$ cat config.mk
export PLATFORM = asap7
export DESIGN_NAME = kyber_mont_convert
export DESIGN_NICKNAME = d
export VERILOG_FILES = /design/src/rtl/kyber_pkg.sv /design/src/rtl/kyber_mont_reduce_comb.sv /design/src/rtl/kyber_mont_convert.sv
export SDC_FILE = /design/constraint.sdc
export NUM_CORES = 1
export LEC_CHECK = 0
export CAP_MARGIN = 10
export CORE_MARGIN = 1
export CORE_UTILIZATION = 65
export CORNER = TC
export CTS_CLUSTER_SIZE = 12
export DETAILED_ROUTE_END_ITERATION = 8
export DONT_BUFFER_PORTS = 1
export PLACE_DENSITY_LB_ADDON = 0.1
export SLEW_MARGIN = 40
export SYNTH_ARGS = -nofsm -noshare
export SYNTH_HDL_FRONTEND = slang
export SYNTH_SLANG_ARGS = --single-unit
$ cat constraint.sdc
# times in ps, capacitances in fF
create_clock -name clk_i -period 1170 [get_ports clk_i]
set_clock_uncertainty 20 [all_clocks]
set_input_delay 0 -clock clk_i [delete_from_list [all_inputs] [get_ports clk_i]]
set_output_delay 0 -clock clk_i [all_outputs]
set_load 1 [all_outputs]
$ cat src/rtl/kyber_pkg.sv
// Shared Kyber constants, coefficient type and conversion-mode encoding.
package kyber_pkg;

  localparam int KYBER_Q    = 3329;
  localparam int KYBER_QINV = -3327;  // q^-1 mod 2^16, signed form (0xF301)
  localparam int MONT_R2    = 1353;   // R^2 mod q, so mont_reduce(a*R2) = a*R mod q
  localparam int MONT_RINV  = 169;    // R^-1 mod q

  typedef logic signed [15:0] coef_t;

  typedef enum logic {
    TO_MONT   = 1'b0,
    FROM_MONT = 1'b1
  } mont_mode_e;

  // Sign-extend a coefficient to the 32-bit product width.
  function automatic logic signed [31:0] sext32(input coef_t a);
    return {{16{a[15]}}, a};
  endfunction

endpackage

$ cat src/rtl/kyber_mont_reduce_comb.sv
// Combinational Montgomery-reduction math, split at the t register:
//   t_next = low16(p * QINV) from the S1 product (shift/add form),
//   d      = p - sext32(t) * q from the registered S2 product and t.
// The low 16 bits of d are zero for every legal p; the caller keeps d[31:16].
module kyber_mont_reduce_comb
  import kyber_pkg::*;
(
  input  logic [15:0] p_lo,    // low half of the S1 product
  input  logic [31:0] p,       // S2 product
  input  coef_t       t,       // registered S2 low product
  output coef_t       t_next,
  output logic [31:0] d
);

  logic [31:0] t_ext;
  logic [31:0] tq;

  // QINV = -3327 = 1 - 2^11 - 2^10 - 2^8; only the low 16 bits matter.
  assign t_next = p_lo - (p_lo << 11) - (p_lo << 10) - (p_lo << 8);

  // q = 3329 = 2^11 + 2^10 + 2^8 + 1.
  assign t_ext = sext32(t);
  assign tq    = (t_ext << 11) + (t_ext << 10) + (t_ext << 8) + t_ext;
  assign d     = p - tq;

endmodule

$ cat src/rtl/kyber_mont_convert.sv
// Streaming normal <-> Montgomery domain converter for Kyber coefficients.
// Three register stages: S1 product, S2 product + low product t, S3 output.
// Counts output handshakes per polynomial and flags the last coefficient.
module kyber_mont_convert
  import kyber_pkg::*;
#(
  parameter int COEF_W = 16,   // only 16 is supported
  parameter int N_COEF = 256,
  parameter int CANON  = 1
) (
  input  logic              clk_i,
  input  logic              rstn_i,
  input  logic              in_valid_i,
  output logic              in_ready_o,
  input  logic [COEF_W-1:0] in_coef_i,
  input  logic              in_mode_i,
  output logic              out_valid_o,
  input  logic              out_ready_i,
  output logic [COEF_W-1:0] out_coef_o,
  output logic              out_last_o,
  output logic              busy_o
);

  // Handshake: a beat moves on an edge where valid && ready. The whole pipe
  // advances together when the output register is empty or being drained
  // (adv); otherwise every stage holds, so in_ready_o = adv and the output
  // beat stays stable until the downstream accepts it.

  localparam logic signed [31:0] R2_W = MONT_R2;

  logic               adv;
  logic signed [31:0] a_ext;
  logic        [31:0] p_next;

  logic               s1_valid;
  logic        [31:0] s1_p;
  logic               s2_valid;
  logic        [31:0] s2_p;
  coef_t              s2_t;

  coef_t              t_next;
  logic        [31:0] d;
  coef_t              r_raw;
  coef_t              r_fold;

  logic        [7:0]  cnt;
  logic               last_beat;

  assign adv        = !out_valid_o || out_ready_i;
  assign in_ready_o = adv;
  assign busy_o     = s1_valid || s2_valid || out_valid_o;

  // Mode is consumed here: it selects the S1 product, so later stages need
  // nothing but p and t, and neighbouring beats may use different modes.
  assign a_ext  = sext32(coef_t'(in_coef_i));
  assign p_next = (mont_mode_e'(in_mode_i) == FROM_MONT) ? a_ext : a_ext * R2_W;

  kyber_mont_reduce_comb u_reduce (
    .p_lo   (s1_p[15:0]),
    .p      (s2_p),
    .t      (s2_t),
    .t_next (t_next),
    .d      (d)
  );

  // Raw result lies in (-q, q); optionally fold negatives into [0, q).
  assign r_raw  = d[31:16];
  assign r_fold = (CANON != 0 && r_raw[15]) ? r_raw + coef_t'(KYBER_Q) : r_raw;

  // Stage registers; everything moves together on adv.
  always_ff @(posedge clk_i or negedge rstn_i) begin
    if (!rstn_i) begin
      s1_valid    <= 1'b0;
      s1_p        <= '0;
      s2_valid    <= 1'b0;
      s2_p        <= '0;
      s2_t        <= '0;
      out_valid_o <= 1'b0;
      out_coef_o  <= '0;
    end else if (adv) begin
      s1_valid    <= in_valid_i;
      s1_p        <= p_next;
      s2_valid    <= s1_valid;
      s2_p        <= s1_p;
      s2_t        <= t_next;
      out_valid_o <= s2_valid;
      if (s2_valid) begin
        out_coef_o <= r_fold;
      end
    end
  end

  // Output-handshake counter; wraps after the last beat of a polynomial.
  assign last_beat  = (cnt == 8'(N_COEF - 1));
  assign out_last_o = last_beat && out_valid_o;

  always_ff @(posedge clk_i or negedge rstn_i) begin
    if (!rstn_i) begin
      cnt <= '0;
    end else if (out_valid_o && out_ready_i) begin
      cnt <= last_beat ? 8'd0 : cnt + 8'd1;
    end
  end

  // Montgomery invariant: the subtraction clears the low half exactly.
  assert property (@(posedge clk_i) disable iff (!rstn_i)
                   s2_valid |-> (d[15:0] == 16'h0000));

endmodule
# Word level (Yosys, flattened, before mapping)
# Cells that the tools add are included.
word_totals:
  regBits: 107
  inputBits: 21
  output_inout_bits: 20
  wordCells: 29
classes:
  addsub: 9
  multipliers: 1
  n_eq_ne: 1
  mux: 3
  n_reduce_logical: 7
op_table:
  columns: ["op", "n"]
  rows:
  - ["$sub A16 B16 Y16", 3]
  - ["$mux W32", 1]
  - ["$sub A32 B32 Y32", 1]
  - ["$add A29 B16 Y30", 1]
  - ["$add A28 B24 Y29", 1]
  - ["$add A27 B26 Y28", 1]
  - ["$mul A16 B12 Y28 const B", 1]
  - ["$add A16 B13 Y16 const B", 1]
  - ["$mux W16", 1]
  - ["$add A8 B1 Y8 const B", 1]
  - ["$eq A8 B8 Y1 const B", 1]
  - ["$mux W8", 1]
  - ["$logic_or A1 B1 Y1", 3]
  - ["$logic_and A1 B1 Y1", 2]
  - ["$reduce_and A2 Y1", 1]
  - ["$logic_not A1 Y1", 1]

# Logic depth before layout (Yosys ltp)
# Gate-level depths: netlist of the first run.
logic_depth:
  depth_word: 6
  depth_mapped: 30

# Cells and area by module
# From an unflattened synthesis of the first run, not the netlist that was laid out.
unflattened:
  hier_cells: 1385
  area_unflattened_um2: 177.818
modules_own_cells:
  columns: ["mod", "n_inst", "cells_each", "area_per_inst_um2", "seq_area_each_um2"]
  rows:
  - ["kyber_mont_convert", 1, 859, 115.401, 36.771]
  - ["kyber_mont_reduce_comb", 1, 526, 62.417, 0.000]

# Least setup slack after synthesis of the first run
# OpenSTA, ideal clock, no wires.
synth_path:
  path_type: "register to register"
  start: "register s2_p[1]"
  end: "register out_coef_o[5]"
  setup_ps: 28.2
  arrival_time_ps: 903.0
  required_time_ps: 1121.8
  slack_ps: 218.9
  stages_incl_launch_ff: 28
  path_buffers: 1
  path_cell_list: "DFFASRHQNx1 BUFx6f INVx1 FAx1 INVx1 FAx1 INVx1 FAx1 MAJx2 AOI21x1 AOI211x1 NOR3x1 NOR2x1 AND2x2 AO32x1 OR5x1 AO21x2 NAND2x1 AO21x1 MAJx2 FAx1 INVx1 AND2x2 AND4x1 AND2x2 AOI22x1 OR3x1 OAI21x1"
synth_via:
  elab_chain_cells: 3
synth_rtl:
  columns: ["element", "line_no", "source"]
  rows:
  - ["from (decl)", "kyber_mont_convert.sv:38", "logic [31:0] s2_p;"]
  - ["from (signal assigned)", "kyber_mont_convert.sv:84", "s2_p <= s1_p;"]
  - ["$sub A32 B32 Y32 *", "kyber_mont_reduce_comb.sv:24", "assign d = p - tq;"]
  - ["$add A16 B13 Y16", "kyber_mont_convert.sv:68", "assign r_fold = (CANON != 0 && r_raw[15]) ? r_raw + coef_t'(KYBER_Q) : r_raw;"]
  - ["$mux W16 *", "kyber_mont_convert.sv:68", null]
  - ["to (signal assigned)", "kyber_mont_convert.sv:88", "out_coef_o <= r_fold;"]
  - ["to (decl)", "kyber_mont_convert.sv:19", "output logic [COEF_W-1:0] out_coef_o,"]
# Mark *: on every way between the ends. The rest lies on a longest branch, timed or not.
# A chain may end at the register's enable or synchronous reset.

# Final worst setup path of the first run
# Ends and elaborated chain as after synthesis.

==> results.yml, run 1 <==
status:
  status: "completed"
timing:
  relSlewSlack: 0.395
  setup_viol: 0
  tns_ps: 0
  period_minus_slack_ps: 1043
  hold_viol: 0
  max_freq_mhz: 958
  worst_pin_slew_ps: 194
  post-route-period-util: 0.892
  maxSlewViolCount: 0
  rsz0062_at_grt: "no"
setup_path:
  critPathSlowestCell: "FAx1"
  cp.depth: 26
  start_kind: "flop"
  timing.rr.start: "s2_p[1]"
  critPathBufInv: 4
  crit_family: "simple AND/OR/NAND/NOR gates"
  critical_path.max_stage_delay_ps: 113
  crit_arrival_ps: 1072
  endpoint_kind: "flop"
  rrSetupSlack_ps: 127
  worstRegToRegCells: 26
  cp_max_fo: 8
  timing.rr.end: "out_coef_o[5]"
  cp.required_ps: 1199
  worstSetupPathType: "flop to flop"
cts:
  clock-sinks: 86
  clockBufferDepth: 2
  cts_root_buf: "BUFx4"
  cts.htree.levels: 3
  cts_buffers: 9
  postCtsSetupBuffers: 0
  insertion_delay_ps: 67
  clk_pin_slew_ps: 29
  cts_tree: "done"
  cts_hold_buf: 94
die:
  pin_count: 41
  die_y_um: 17.5
  dieArea_um2: 308
  core_area_um2: 239
  initial_core_util: 0.658
  num_rows: 57
  die_x_um: 17.5
place:
  gp_congestion: 0.578
  portBuffers: 0
  dp_hpwl_um: 2090
final_layout:
  final_cell_mix: "160 x INVx1, 118 x XNOR2x2, 99 x BUFx2, 90 x NAND2x1"
  diodes: 0
  fin_nets: 1454
  num-fill-cells: 1315
  final_common_cell: "INVx1"
  area_growth_pct: 8.86
  layout-drive-gt1-share: 0.413
logic_synthesis:
  ys_seq_area_frac: 0.208
  synthesis.yosys.warnings: 1
  synth_cell_type_count: 49
  ys.flop_type: "DFFASRHQNx1"
  syn-cell-area_um2: 157
  syn_avg_cell_area_um2: 0.131
  ys_ff_latch: 86
  syn_inst: 1199
  async_flop_share: 1.00
route:
  wire_per_inst_um: 1.88
  wl_m4_um: 231
  vias_per_cell: 7.28
  wl_m3_um: 1490
  antenna_left: 0
  drt-m2-wl_um: 998
  drt_iter0_markers: 254
  dr.pass1.iters: 4
  routed_wl_um: 2760
  vias: 10694
  drc: 0
global_routing:
  grt_first_pass_wirelength_um: 4630
  grt_max_degree: 87
  grt_pass1_vias: 9905
  track_usage: 0.112
  gr-total-overflow: 0
hold_path:
  hold_path_class: "primary input to flop"
  hold_depth: 6
  min_delay_worst_endpoint: "s1_p[7]"
  min-delay-start: "in_coef_i[7]"
job:
  cap_violations: 0
==> flip-flops by register name, indices dropped and copies added, names as in the netlist <==
register / flops
s1_p: 27
s2_p: 26
out_coef_o: 13
s2_t: 9
cnt: 8
out_valid_o: 1
s1_valid: 1
s2_valid: 1
==> cell type report <==
| class | instances | area (µm²) | share of cell area |
|---|---|---|---|
| Inverter | 162 | 7.12 | 0.0416 |
| Sequential cell | 86 | 32.6 | 0.191 |
| Tie cell | 86 | 3.76 | 0.0220 |
| Timing Repair Buffer | 106 | 8.82 | 0.0516 |
| Clock buffer | 9 | 0.919 | 0.00538 |
| Tap cell | 114 | 3.32 | 0.0195 |
| Clock inverter | 7 | 1.09 | 0.00640 |
| Multi-Input combinational cell | 899 | 113 | 0.663 |
==> worst reg2reg max path: cells and delay by family, from the launching register on <==
kind,cells,stage delay (ps)
flip-flops,1,89
adder cells (fa/ha/maj),6,294
AND/OR/NAND/NOR,9,307
buffers and inverters,4,139
AO/OA/AOI/OAI,7,176
==> per-stage QoR <==
step	hold slack, ps	cell area [µm²]	setup slack (ps)	std cells	util
floorplan	-41.2	161	219	1284	-
global placement	-39.7	160	133	1349	0.672
detailed placement	-39.7	161	132	1354	0.673
CTS	0.173	170	130	1464	0.711
global route	0.299	171	89.2	1469	0.716
finish	2.71	171	127	1469	0.716
==> per-layer routing <==
metal | up-vias | share of wire | GRT usage
M2 | 6060 | 0.36 | 0.265
M6 | 0 | 0 | 0
M1 | 4011 | - | -
M3 | 571 | 0.54 | 0.245
M5 | 2 | 0.015 | 0.0170
M7 | - | 0 | 0
M4 | 50 | 0.084 | 0.0173
==> worst max path at each step <==
stage / start / end
5_1_grt: s2_p[1] / out_coef_o[5]
4_1_cts: s2_p[1] / out_coef_o[5]
2_1_floorplan: s2_p[1] / out_coef_o[5]
3_3_place_gp: s2_p[1] / out_coef_o[5]
6_report: s2_p[1] / out_coef_o[5]
3_5_place_dp: s2_p[1] / out_coef_o[5]
==> cells by family after synthesis <==
family | synth area share
buf+inv | 0.0706
other cells | 0.000279
xor+xnor | 0.177
compound gates | 0.193
simple gates | 0.203
fa+ha+maj | 0.148
flops | 0.208
==> synthesized netlist by cell type, types with 3 or more instances <==
library cell | count | area share
OR3x1 | 25 | 0.014
OR5x1 | 5 | 0.0037
AO31x2 | 6 | 0.0089
NOR3x1 | 3 | 0.0031
AND5x1 | 3 | 0.0022
AO211x2 | 5 | 0.0074
OA31x2 | 5 | 0.0070
OR2x2 | 23 | 0.013
XOR2x2 | 49 | 0.050
NAND3x1 | 7 | 0.0072
AO32x1 | 5 | 0.0037
OA211x2 | 20 | 0.015
OA21x2 | 63 | 0.041
OR4x1 | 12 | 0.0078
AOI211x1 | 8 | 0.0089
OAI21x1 | 15 | 0.011
AND3x1 | 46 | 0.026
AND4x1 | 16 | 0.010
INVx1 | 161 | 0.045
XNOR2x1 | 4 | 0.0045
AOI22x1 | 8 | 0.0074
NOR2x1 | 25 | 0.014
XNOR2x2 | 118 | 0.12
DFFASRHQNx1 | 86 | 0.21
OA22x2 | 4 | 0.0037
MAJx2 | 48 | 0.040
AO22x1 | 5 | 0.0042
NAND2x1 | 90 | 0.050
AND2x2 | 83 | 0.046
AO221x1 | 7 | 0.0065
FAx1 | 83 | 0.11
BUFx2 | 45 | 0.021
AOI221x1 | 6 | 0.0078
AO21x1 | 61 | 0.034
AOI21x1 | 27 | 0.020
Power of run 1 is left out: the tool's default activity adds up to more than one toggle a clock period on the data nets, which glitch-free logic cannot reach.
==> run 2, diff against run 1 <==
--- a/config.mk
+++ b/config.mk
@@ -6,6 +6,7 @@
 export NUM_CORES = 1
 export LEC_CHECK = 0
 export CAP_MARGIN = 10
+export CORE_ASPECT_RATIO = 1.2
 export CORE_MARGIN = 1
 export CORE_UTILIZATION = 65
 export CORNER = TC
==> results.yml, run 2 (same netlist as run 1, synthesis figures left out) <==
cts:
  cts_tree: "done"
  clock-sinks: 86
  insertion_delay_ps: 69
  cts.htree.levels: 3
  clockBufferDepth: 2
  clk_pin_slew_ps: 30
  postCtsSetupBuffers: 0
  cts_root_buf: "BUFx4"
  cts_buffers: 9
  cts_hold_buf: 100
job:
  cap_violations: 0
final_layout:
  fin_nets: 1459
  largest-register: "s1_p"
  seq_area_um2: 32.6
  layout-drive-gt1-share: 0.414
  final_cell_mix: "160 x INVx1, 118 x XNOR2x2, 104 x BUFx2, 90 x NAND2x1"
  diodes: 0
  area_growth_pct: 8.87
  num-fill-cells: 1256
  multi_input_area_um2: 113
  largest_reg_flops: 27
  final_common_cell: "INVx1"
  biggestRegsByFlops: "s1_p (27), s2_p (26), out_coef_o (13)"
timing:
  setup_viol: 0
  maxSlewViolCount: 0
  relSlewSlack: 0.395
  post-route-period-util: 0.890
  period_minus_slack_ps: 1042
  tns_ps: 0
  worst_pin_slew_ps: 194
  max_freq_mhz: 960
  rsz0062_at_grt: "no"
  hold_viol: 0
place:
  portBuffers: 0
  dp_hpwl_um: 2110
  gp_congestion: 0.570
route:
  wire_per_inst_um: 1.89
  drt_iter0_markers: 270
  vias_per_cell: 7.23
  routed_wl_um: 2800
  drc: 0
  antenna_left: 0
  vias: 10721
  dr.pass1.iters: 4
setup_path:
  endpoint_kind: "flop"
  cp.required_ps: 1198
  crit_arrival_ps: 1070
  worstSetupPathType: "flop to flop"
  cp_max_fo: 8
  timing.rr.start: "s2_p[1]"
  critPathSlowestCell: "FAx1"
  startpoint: "s2_p[1]"
  start_kind: "flop"
  critical_path.max_stage_delay_ps: 113
die:
  die_y_um: 19.0
  core_area_um2: 237
  pin_count: 41
  initial_core_util: 0.663
  die_x_um: 16.2
  dieArea_um2: 308
  num_rows: 62
status:
  status: "completed"
global_routing:
  track_usage: 0.113
  gr-total-overflow: 0
  grt_pass1_vias: 10054
  grt_first_pass_wirelength_um: 4690
  grt_max_degree: 87
hold_path:
  hold_path_class: "primary input to flop"
  min-delay-start: "in_coef_i[3]"
[run 2: changes by cell type in the layout (fill, tap and decap cells not counted), sizes merged]
cell	previous run	this run
CKINVDC	2	0
BUF	115	120
[run 2: layer usage]
| metal | track usage | share of wire | routed length, µm |
|---|---|---|---|
| M2 | 0.246 | 0.34 | 964 |
| M3 | 0.260 | 0.57 | 1590 |
| M4 | 0.0163 | 0.068 | 191 |
| M5 | 0.0234 | 0.020 | 57 |
| M6 | 0 | 0 | 0 |
| M7 | 0 | 0 | 0 |
[run 2: layout make-up]
cell class / count / area share
Tie cell: 86 / 0.0220
Sequential cell: 86 / 0.191
Timing Repair Buffer: 111 / 0.0538
Inverter: 162 / 0.0416
Clock buffer: 9 / 0.00538
Tap cell: 124 / 0.0212
Clock inverter: 5 / 0.00265
Multi-Input combinational cell: 899 / 0.663
[run 2: metrics by stage]
| step | util | area (µm²) | hold slack [ps] | cells | setup WS, ps |
|---|---|---|---|---|---|
| after floorplan | - | 161 | -41.2 | 1284 | 219 |
| after global placement | 0.678 | 160 | -39.2 | 1359 | 135 |
| after detailed placement | 0.682 | 162 | -39.3 | 1366 | 131 |
| after CTS | 0.719 | 170 | 1.11 | 1480 | 125 |
| after global routing | 0.721 | 171 | 1.93 | 1482 | 76.0 |
| final | 0.721 | 171 | 4.52 | 1482 | 128 |
[run 2: worst paths after layout]
path                            cells past startpoint  slack, ps        endpoint
worst min register to register                      1         36  out_coef_o[14]
worst max-delay path                               26        128   out_coef_o[5]
worst min-delay path                                6          5         s1_p[3]
min in group asynchronous                           7          7         s1_p[3]
max in group asynchronous                           8       1024        s2_p[19]
worst max register to register                     26        128   out_coef_o[5]
[run 2: critical path, delay by kind of cell, from the launching register on]
family | cells | cell delay, ps
buf+inv | 4 | 135
flops | 1 | 90
fa+ha+maj | 6 | 293
simple gates | 9 | 304
compound gates | 7 | 174
Power of run 2 is left out for the same reason.
==> run 3, diff against run 2 <==
--- a/config.mk
+++ b/config.mk
@@ -7,7 +7,7 @@
 export LEC_CHECK = 0
 export CAP_MARGIN = 10
 export CORE_ASPECT_RATIO = 1.2
-export CORE_MARGIN = 1
+export CORE_MARGIN = 2.5
 export CORE_UTILIZATION = 65
 export CORNER = TC
 export CTS_CLUSTER_SIZE = 12
==> results.yml, run 3 (same netlist as run 1, synthesis figures left out) <==
status:
  status: "completed"
hold_path:
  hold_path_class: "primary input to flop"
final_layout:
  final_cell_mix: "160 x INVx1, 118 x XNOR2x2, 104 x BUFx2, 90 x NAND2x1"
  num-fill-cells: 1216
  largest-register: "s1_p"
  layout-drive-gt1-share: 0.415
  area_growth_pct: 9.47
  fin_nets: 1459
  diodes: 0
  final_common_cell: "INVx1"
  largest_reg_flops: 27
  biggestRegsByFlops: "s1_p (27), s2_p (26), out_coef_o (13)"
die:
  die_y_um: 22.0
  core_area_um2: 236
  pin_count: 41
  initial_core_util: 0.665
  num_rows: 62
  dieArea_um2: 422
  die_x_um: 19.2
setup_path:
  cp.required_ps: 1199
  critical_path.max_stage_delay_ps: 111
  rrSetupSlack_ps: 131
  cp_max_fo: 8
  crit_arrival_ps: 1068
  critPathSlowestCell: "FAx1"
  start_kind: "flop"
  endpoint_kind: "flop"
  worstSetupPathType: "flop to flop"
  crit_family: "simple AND/OR/NAND/NOR gates"
  critPathBufInv: 4
cts:
  cts.htree.levels: 3
  clk_pin_slew_ps: 32
  cts_root_buf: "BUFx4"
  cts_tree: "done"
  cts_hold_buf: 100
  insertion_delay_ps: 70
  clockBufferDepth: 2
  clock-sinks: 86
  cts_buffers: 9
  postCtsSetupBuffers: 0
place:
  portBuffers: 0
  dp_hpwl_um: 2200
  gp_congestion: 0.570
timing:
  relSlewSlack: 0.498
  hold_viol: 0
  max_freq_mhz: 962
  worst_pin_slew_ps: 161
  setup_viol: 0
  maxSlewViolCount: 0
  post-route-period-util: 0.888
  tns_ps: 0
  rsz0062_at_grt: "no"
  period_minus_slack_ps: 1039
route:
  drc: 0
  wire_per_inst_um: 1.92
  routed_wl_um: 2850
  dr.pass1.iters: 6
  vias_per_cell: 7.23
  drt_iter0_markers: 317
  antenna_left: 0
  vias: 10726
global_routing:
  grt_max_degree: 87
  grt_first_pass_wirelength_um: 4730
  gr-total-overflow: 0
  track_usage: 0.0825
  grt_pass1_vias: 9984
job:
  cap_violations: 0
## run 3: cell count changes in the layout (fill, tap and decap cells not counted)
cell	delta
BUFx10	+2
CKINVDCx5p33	+1
CKINVDCx6p67	+1
INVx3	-2
INVx4	-1
INVx5	+1
## run 3: per-layer routing
metal | wire, µm | vias up | GRT usage
M4 | 224 | 42 | 0.0170
M6 | 0 | 0 | 0
M2 | 958 | 6153 | 0.171
M3 | 1610 | 517 | 0.192
M5 | 48 | 0 | 0.0140
M7 | 0 | - | 0
M1 | - | 4014 | -
## run 3: path summary, 6_finish.rpt
path / from / to / cells past startpoint
max in group asynchronous: rstn_i / s1_p[1] / 8
hold / removal: in_coef_i[10] / s1_p[10] / 7
hold reg to reg: out_coef_o[14] / out_coef_o[14] / 1
setup reg to reg: s2_p[1] / out_coef_o[5] / 26
min in group asynchronous: rstn_i / out_coef_o[3] / 7
setup / recovery: s2_p[1] / out_coef_o[5] / 26
## run 3: layout make-up
class / instances / area (µm²) / share of cell area
inverters: 162 / 7.12 / 0.0414
clock inverters: 5 / 0.991 / 0.00577
multi-input cells: 899 / 113 / 0.659
repair buffers: 111 / 9.19 / 0.0535
flip-flops and latches: 86 / 32.6 / 0.190
clock buffers: 11 / 1.33 / 0.00772
tie cells: 86 / 3.76 / 0.0219
well taps: 124 / 3.62 / 0.0210
## run 3: worst register-to-register path, delay by kind of cell (launching register included)
kind / cells / stage delay (ps)
buffers and inverters: 4 / 136
adders and majority gates: 6 / 295
AOI/OAI and AO/OA: 7 / 176
DFF: 1 / 89
and+or+nand+nor: 9 / 303
## run 3: per-stage QoR
stage | utilization | area (µm²) | hold WS [ps] | cells | setup WS (ps)
final | 0.728 | 172 | 2.56 | 1484 | 131
after global routing | 0.728 | 172 | 0.318 | 1484 | 80.9
after CTS | 0.726 | 171 | 0.0423 | 1482 | 132
after detailed placement | 0.685 | 162 | -38.5 | 1366 | 135
after global placement | 0.680 | 160 | -38.7 | 1359 | 138
after floorplan | - | 161 | -41.2 | 1284 | 219
Power of run 3 is left out for the same reason.
